`config.mk`:
```
export PLATFORM = ihp-sg13g2
export DESIGN_NAME = image_plotter
export DESIGN_NICKNAME = d
export VERILOG_FILES = /design/src/rtl/image_plotter.sv
export SDC_FILE = /design/constraint.sdc
export NUM_CORES = 1
export LEC_CHECK = 0
export BUFFER_PORTS_ARGS = -buffer_cell sg13g2_buf_2
export CORE_MARGIN = 18
export CORE_UTILIZATION = 43
export CTS_CLUSTER_DIAMETER = 30
export DETAILED_ROUTE_END_ITERATION = 7
export PLACE_DENSITY = 0.73
export SETUP_SLACK_MARGIN = 0.3
export SYNTH_ARGS = -nofsm -noshare
export SYNTH_HDL_FRONTEND = slang
export SYNTH_SLANG_ARGS = --single-unit
```
`constraint.sdc`:
```
create_clock -name clk -period 3 [get_ports clk]
set_clock_uncertainty 0.05 [all_clocks]
set_input_delay 0.3 -clock clk [delete_from_list [all_inputs] [get_ports clk]]
set_output_delay 0.3 -clock clk [all_outputs]
set_load 0.05 [all_outputs]
```
`src/rtl/image_plotter.sv`:
```
// Image plotter: drives the master address counter through one frame and
// turns its linear address stream plus ROM data into raster-order VGA writes.
// Screen coordinates come from running column/row counters rather than a
// divider. An independent pixel index cross-checks the counter's addresses.
//
// state   | meaning
// --------+--------------------------------------------------------------
// S_IDLE  | waiting for start
// S_CLEAR | counter held in synchronous clear for one cycle
// S_RUN   | counter enabled, addresses enter the pixel pipeline
// S_DRAIN | counter stopped, last pixel still moving through the pipeline
// S_DONE  | one-cycle end-of-frame pulse
module image_plotter #(
  parameter int IMG_W    = 240,
  parameter int IMG_H    = 240,
  parameter int X_OFFSET = 40,
  parameter int Y_OFFSET = 0,
  parameter int ADDR_W   = 16,
  parameter int COLOUR_W = 3
) (
  input  logic                clk,
  input  logic                resetn,
  input  logic                start,
  input  logic [ADDR_W-1:0]   mem_address,
  input  logic [COLOUR_W-1:0] mem_data,
  output logic                counter_enable,
  output logic                counter_clear_n,
  output logic [8:0]          x,
  output logic [7:0]          y,
  output logic [COLOUR_W-1:0] colour,
  output logic                plot,
  output logic                busy,
  output logic                done,
  output logic                sync_err
);

  typedef enum logic [2:0] {S_IDLE, S_CLEAR, S_RUN, S_DRAIN, S_DONE} state_t;

  localparam logic [ADDR_W-1:0] LAST_ADDR = ADDR_W'(IMG_W * IMG_H - 1);
  localparam logic [8:0]        COL_LAST  = 9'(IMG_W - 1);

  state_t state_q, state_d;

  logic                counter_enable_q, counter_enable_d;
  logic                counter_clear_n_q, counter_clear_n_d;
  logic                busy_q, busy_d;
  logic                done_q, done_d;

  logic [ADDR_W-1:0]   a_d1_q;
  logic                v1_q;

  logic [8:0]          col_q, col_d;
  logic [7:0]          row_q, row_d;
  logic [ADDR_W-1:0]   idx_q, idx_d;
  logic [8:0]          x_q, x_d;
  logic [7:0]          y_q, y_d;
  logic [COLOUR_W-1:0] colour_q, colour_d;
  logic                plot_q, plot_d;
  logic                sync_err_q, sync_err_d;

  // Next state and registered control outputs (decoded from the next state
  // so each output is aligned with the state it belongs to).
  always_comb begin
    state_d = state_q;
    unique case (state_q)
      S_IDLE:  if (start) state_d = S_CLEAR;
      S_CLEAR: state_d = S_RUN;
      S_RUN:   if (mem_address == LAST_ADDR) state_d = S_DRAIN;
      S_DRAIN: if (!v1_q) state_d = S_DONE;
      S_DONE:  state_d = S_IDLE;
      default: state_d = S_IDLE;
    endcase
    counter_enable_d  = (state_d == S_RUN);
    counter_clear_n_d = (state_d != S_CLEAR);
    busy_d            = (state_d == S_CLEAR) || (state_d == S_RUN) || (state_d == S_DRAIN);
    done_d            = (state_d == S_DONE);
  end

  // State and control output registers.
  always_ff @(posedge clk or negedge resetn) begin
    if (!resetn) begin
      state_q           <= S_IDLE;
      counter_enable_q  <= 1'b0;
      counter_clear_n_q <= 1'b1;
      busy_q            <= 1'b0;
      done_q            <= 1'b0;
    end else begin
      state_q           <= state_d;
      counter_enable_q  <= counter_enable_d;
      counter_clear_n_q <= counter_clear_n_d;
      busy_q            <= busy_d;
      done_q            <= done_d;
    end
  end

  // Stage 1: capture the address only while the counter is running, so the
  // parked end-of-frame value never enters the pipeline.
  always_ff @(posedge clk or negedge resetn) begin
    if (!resetn) begin
      a_d1_q <= '0;
      v1_q   <= 1'b0;
    end else begin
      v1_q <= (state_q == S_RUN);
      if (state_q == S_RUN) a_d1_q <= mem_address;
    end
  end

  // Stage 2: coordinate generation, pixel output and address cross-check.
  always_comb begin
    col_d      = col_q;
    row_d      = row_q;
    idx_d      = idx_q;
    x_d        = x_q;
    y_d        = y_q;
    colour_d   = colour_q;
    plot_d     = 1'b0;
    sync_err_d = sync_err_q;
    if (state_q == S_IDLE && start) sync_err_d = 1'b0;
    if (state_q == S_CLEAR) begin
      col_d = '0;
      row_d = '0;
      idx_d = '0;
    end
    if (v1_q) begin
      x_d      = 9'(X_OFFSET) + col_q;
      y_d      = 8'(Y_OFFSET) + row_q;
      colour_d = mem_data;
      plot_d   = 1'b1;
      idx_d    = idx_q + ADDR_W'(1);
      if (col_q == COL_LAST) begin
        col_d = '0;
        row_d = row_q + 8'd1;
      end else begin
        col_d = col_q + 9'd1;
      end
      if (a_d1_q != idx_q) sync_err_d = 1'b1;
    end
  end

  // Stage 2 registers.
  always_ff @(posedge clk or negedge resetn) begin
    if (!resetn) begin
      col_q      <= '0;
      row_q      <= '0;
      idx_q      <= '0;
      x_q        <= '0;
      y_q        <= '0;
      colour_q   <= '0;
      plot_q     <= 1'b0;
      sync_err_q <= 1'b0;
    end else begin
      col_q      <= col_d;
      row_q      <= row_d;
      idx_q      <= idx_d;
      x_q        <= x_d;
      y_q        <= y_d;
      colour_q   <= colour_d;
      plot_q     <= plot_d;
      sync_err_q <= sync_err_d;
    end
  end

  assign counter_enable  = counter_enable_q;
  assign counter_clear_n = counter_clear_n_q;
  assign x               = x_q;
  assign y               = y_q;
  assign colour          = colour_q;
  assign plot            = plot_q;
  assign busy            = busy_q;
  assign done            = done_q;
  assign sync_err        = sync_err_q;

endmodule

```
==> impl_metrics.csv <==
group,metric,value,unit
timing,clock.fmax,740.4,MHz
die,initial_core_util,44.12,%
timing,drv_slew,0,
layout,fin_cells,438,
placement,io_buffers,47,
setup_path,critPathSlowestCell,"nand2_1",
power,power_leakage,536.8,nW
layout,fin_area,0.007824,mm²
logic_synthesis,netlist_area,0.006975,mm²
timing,setup_viol,0,
logic_synthesis,yosys.area.top_type,"dfrbpq_1",
timing,post-route-period-util,45.02,%
setup_path,arrival,1.52,ns
die,die_h,163.4,µm
clocking,clockRootBuffer,"buf_4",
die,tapCellCount,0,
die,num_rows,33,
die,core-area,0.01581,mm²
logic_synthesis,synth.avg_cell_area,19.37,µm²
placement,dp_slack,1.652,ns
placement,place_inst,419,
grt,grt_max_degree,17,
grt,antenna_found_initial,0,
logic_synthesis,ys.flop_type,"dfrbpq_1",
logic_synthesis,synth_xor_area_share,6.035,%
layout,layout-area-overhead-vs-synth,12.17,%
timing,hold_viol,0,
status,violations,"max-fanout violations",
setup_path,cp-end-kind,"register",
logic_synthesis,synth_nets,382,
clocking,clk_pin_slew,0.03,ns
clocking,cts_setup_buffers,0,
timing,rsz0062_at_grt,"no",
power,powerDensity,352.7,mW/mm²
die,boundaryPins,48,
timing,drv_fanout,1,
layout,fin_nets,460,
grt,grt_pass1_vias,2907,
layout,postLayoutCoreUtil,49.49,%
logic_synthesis,synth_mux_area_share,8.845,%
die,dieArea,0.02668,mm²
clocking,cts_resized,0,
setup_path,cp-start-kind,"register",
power,power.total,2.759,mW
status,status,"complete, but fails checks",
logic_synthesis,ys_top_cells_by_area,"dfrbpq_1, mux2_1, xnor2_1, o21ai_1, nand3_1",
logic_synthesis,yosysWarnings,1,
logic_synthesis,synth_cells,360,
clocking,clk_latency,0.34,ns
routing,drc,0,
setup_path,critPathMaxStageDelay,0.27,ns
clocking,tritoncts,"built",
logic_synthesis,synth_comb_area_leader,"simple AND/OR/NAND/NOR gates",
clocking,clkSinkCount,78,
routing,first_pass_iters,4,
setup_path,critical_path_class,"reg2reg",
grt,grt_util_all_layers,6.183,%
layout,antenna_cells,0,
layout,drive_gt1_share,15.30,%
clocking,cts-buffers-inserted,17,
setup_path,path_cells,"nor2_1, nand2_1, buf_1, buf_1, mux2_1",
setup_path,timing.critical_path.buf_inv,2,
job,cap_viol_max_count,0,
timing,min_period,1.351,ns
timing,tightest_slew,0.3214,ns
power,peakVddDrop,5126,µV
routing,viasPerCell,6.521,
placement,dp_hpwl,8972,µm
logic_synthesis,yosysUniqueCellTypes,30,
layout,fill_cells,913,
logic_synthesis,yosysSeqAreaShare,54.79,%
routing,wl,11690,µm
grt,globalRouteOverflowTotal,0,
min_path,worstHoldPathType,"in2reg",
logic_synthesis,synth-simple-area-share,18.83,%
logic_synthesis,synth_compound_area_share,7.206,%
routing,vias,2856,
timing,setup_tns,0,ns
routing,ant_nets,0,
grt,grt_pass1_wl,18740,µm
timing,layout_setup_ws,1.649,ns
routing,first_iter_violations,219,
placement,gp_congestion,0.4854,
routing,wire_per_inst,26.69,µm
clocking,clk_path_buf_depth,2,
logic_synthesis,ys_ff_latch,78,
clocking,htree_levels,4,
setup_path,path_delay_family,"buffers and inverters",
setup_path,worst-path-max-fanout,8,
timing,holdWs,0.1025,ns
die,dieWidth,163.4,µm
logic_synthesis,synth_top_area_share,54.79,%
setup_path,required,3.17,ns
placement,place_area,0.007421,mm²
setup_path,crit_path_frequent_cell,"buf_1",
clocking,cts_hold_buffers,0,
timing,relSlewSlack,87.18,%
-- cells in the mapped netlist, drive strengths merged, types with 2 or more instances --
library cell / number
a21o: 6
a21oi: 8
a221oi: 8
and2: 8
and3: 4
and4: 10
buf: 17
dfrbpq: 78
inv: 20
mux2: 34
nand2: 22
nand2b: 9
nand3: 21
nand4: 11
nor2: 14
nor2b: 4
nor3: 9
nor4: 13
o21ai: 25
or2: 2
or3: 6
xnor2: 24
xor2: 5
-- power by group --
group | switching (mW) | internal (mW) | total (mW)
Combinational | 0.258 | 0.168 | 0.427
Clock | 0.262 | 0.404 | 0.667
Sequential | 0.0964 | 1.57 | 1.67
Total | 0.617 | 2.14 | 2.76
-- state kept, by name (all words and copies together) (netlist names), 2 cells and up --
signal	count
row_q	8
idx_q	16
x	9
col_q	9
y	8
state_q	2
a_d1_q	16
colour	3
-- placed cells by master, fill, tap and decap left out, drive strengths merged --
master / Yosys / final
xnor2: 24 / 24
and4: 10 / 10
nand2b: 9 / 9
a21o: 6 / 6
a22oi: 1 / 1
mux2: 34 / 34
nand2: 22 / 22
nand4: 11 / 11
nand3: 21 / 21
nor4: 13 / 13
a21oi: 8 / 8
nand3b: 1 / 1
nor2: 14 / 14
nor3: 9 / 9
a221oi: 8 / 8
and3: 4 / 4
o21ai: 25 / 25
xor2: 5 / 5
buf: 17 / 93
nor2b: 4 / 4
and2: 8 / 8
or2: 2 / 2
dfrbpq: 78 / 78
or3: 6 / 6
inv: 20 / 22
-- kinds of logic after synthesis --
kind of cell / after synthesis
multiplexers: 34
flip-flops: 78
AND/OR/NAND/NOR: 134
AO/OA/AOI/OAI: 48
buffers and inverters: 37
XOR/XNOR: 29
-- cell type report --
class | instances | area, µm² | area share [%]
flip-flops and latches | 78 | 3821 | 48.84
repair buffers | 76 | 636.9 | 8.140
multi-input cells | 245 | 2854 | 36.48
clock buffers | 17 | 391.9 | 5.009
clock inverters | 2 | 10.89 | 0.1391
inverters | 20 | 108.9 | 1.391
-- worst register-to-register path, stage by stage, from the launching register on --
cell      delay [ns]
dfrbpq_1        0.24
nor2_1          0.11
nand2_1         0.27
buf_1           0.20
buf_1           0.20
mux2_1          0.17
-- metal layers --
metal | wire length [µm] | track usage [%] | share of wire, % | up-vias
Metal1 | - | - | - | 1495
Metal4 | 342 | 0 | 2.9 | 0
Metal3 | 5035 | 9.361 | 43 | 71
Metal5 | 0 | 0 | 0 | -
Metal2 | 6311 | 16.13 | 54 | 1290
-- final timing paths --
path / startpoint / end / slack (ns) / depth (start not counted)
min in group asynchronous: resetn / idx_q[2] / 0.17 / 1
setup / recovery: state_q[0] / a_d1_q[12] / 1.65 / 5
hold reg to reg: x[0] / x[0] / 0.25 / 2
setup reg to reg: state_q[0] / a_d1_q[12] / 1.65 / 5
max in group asynchronous: resetn / a_d1_q[5] / 2.01 / 4
hold / removal: mem_data[0] / colour[0] / 0.10 / 2
Power figures use the tool's default switching activity.
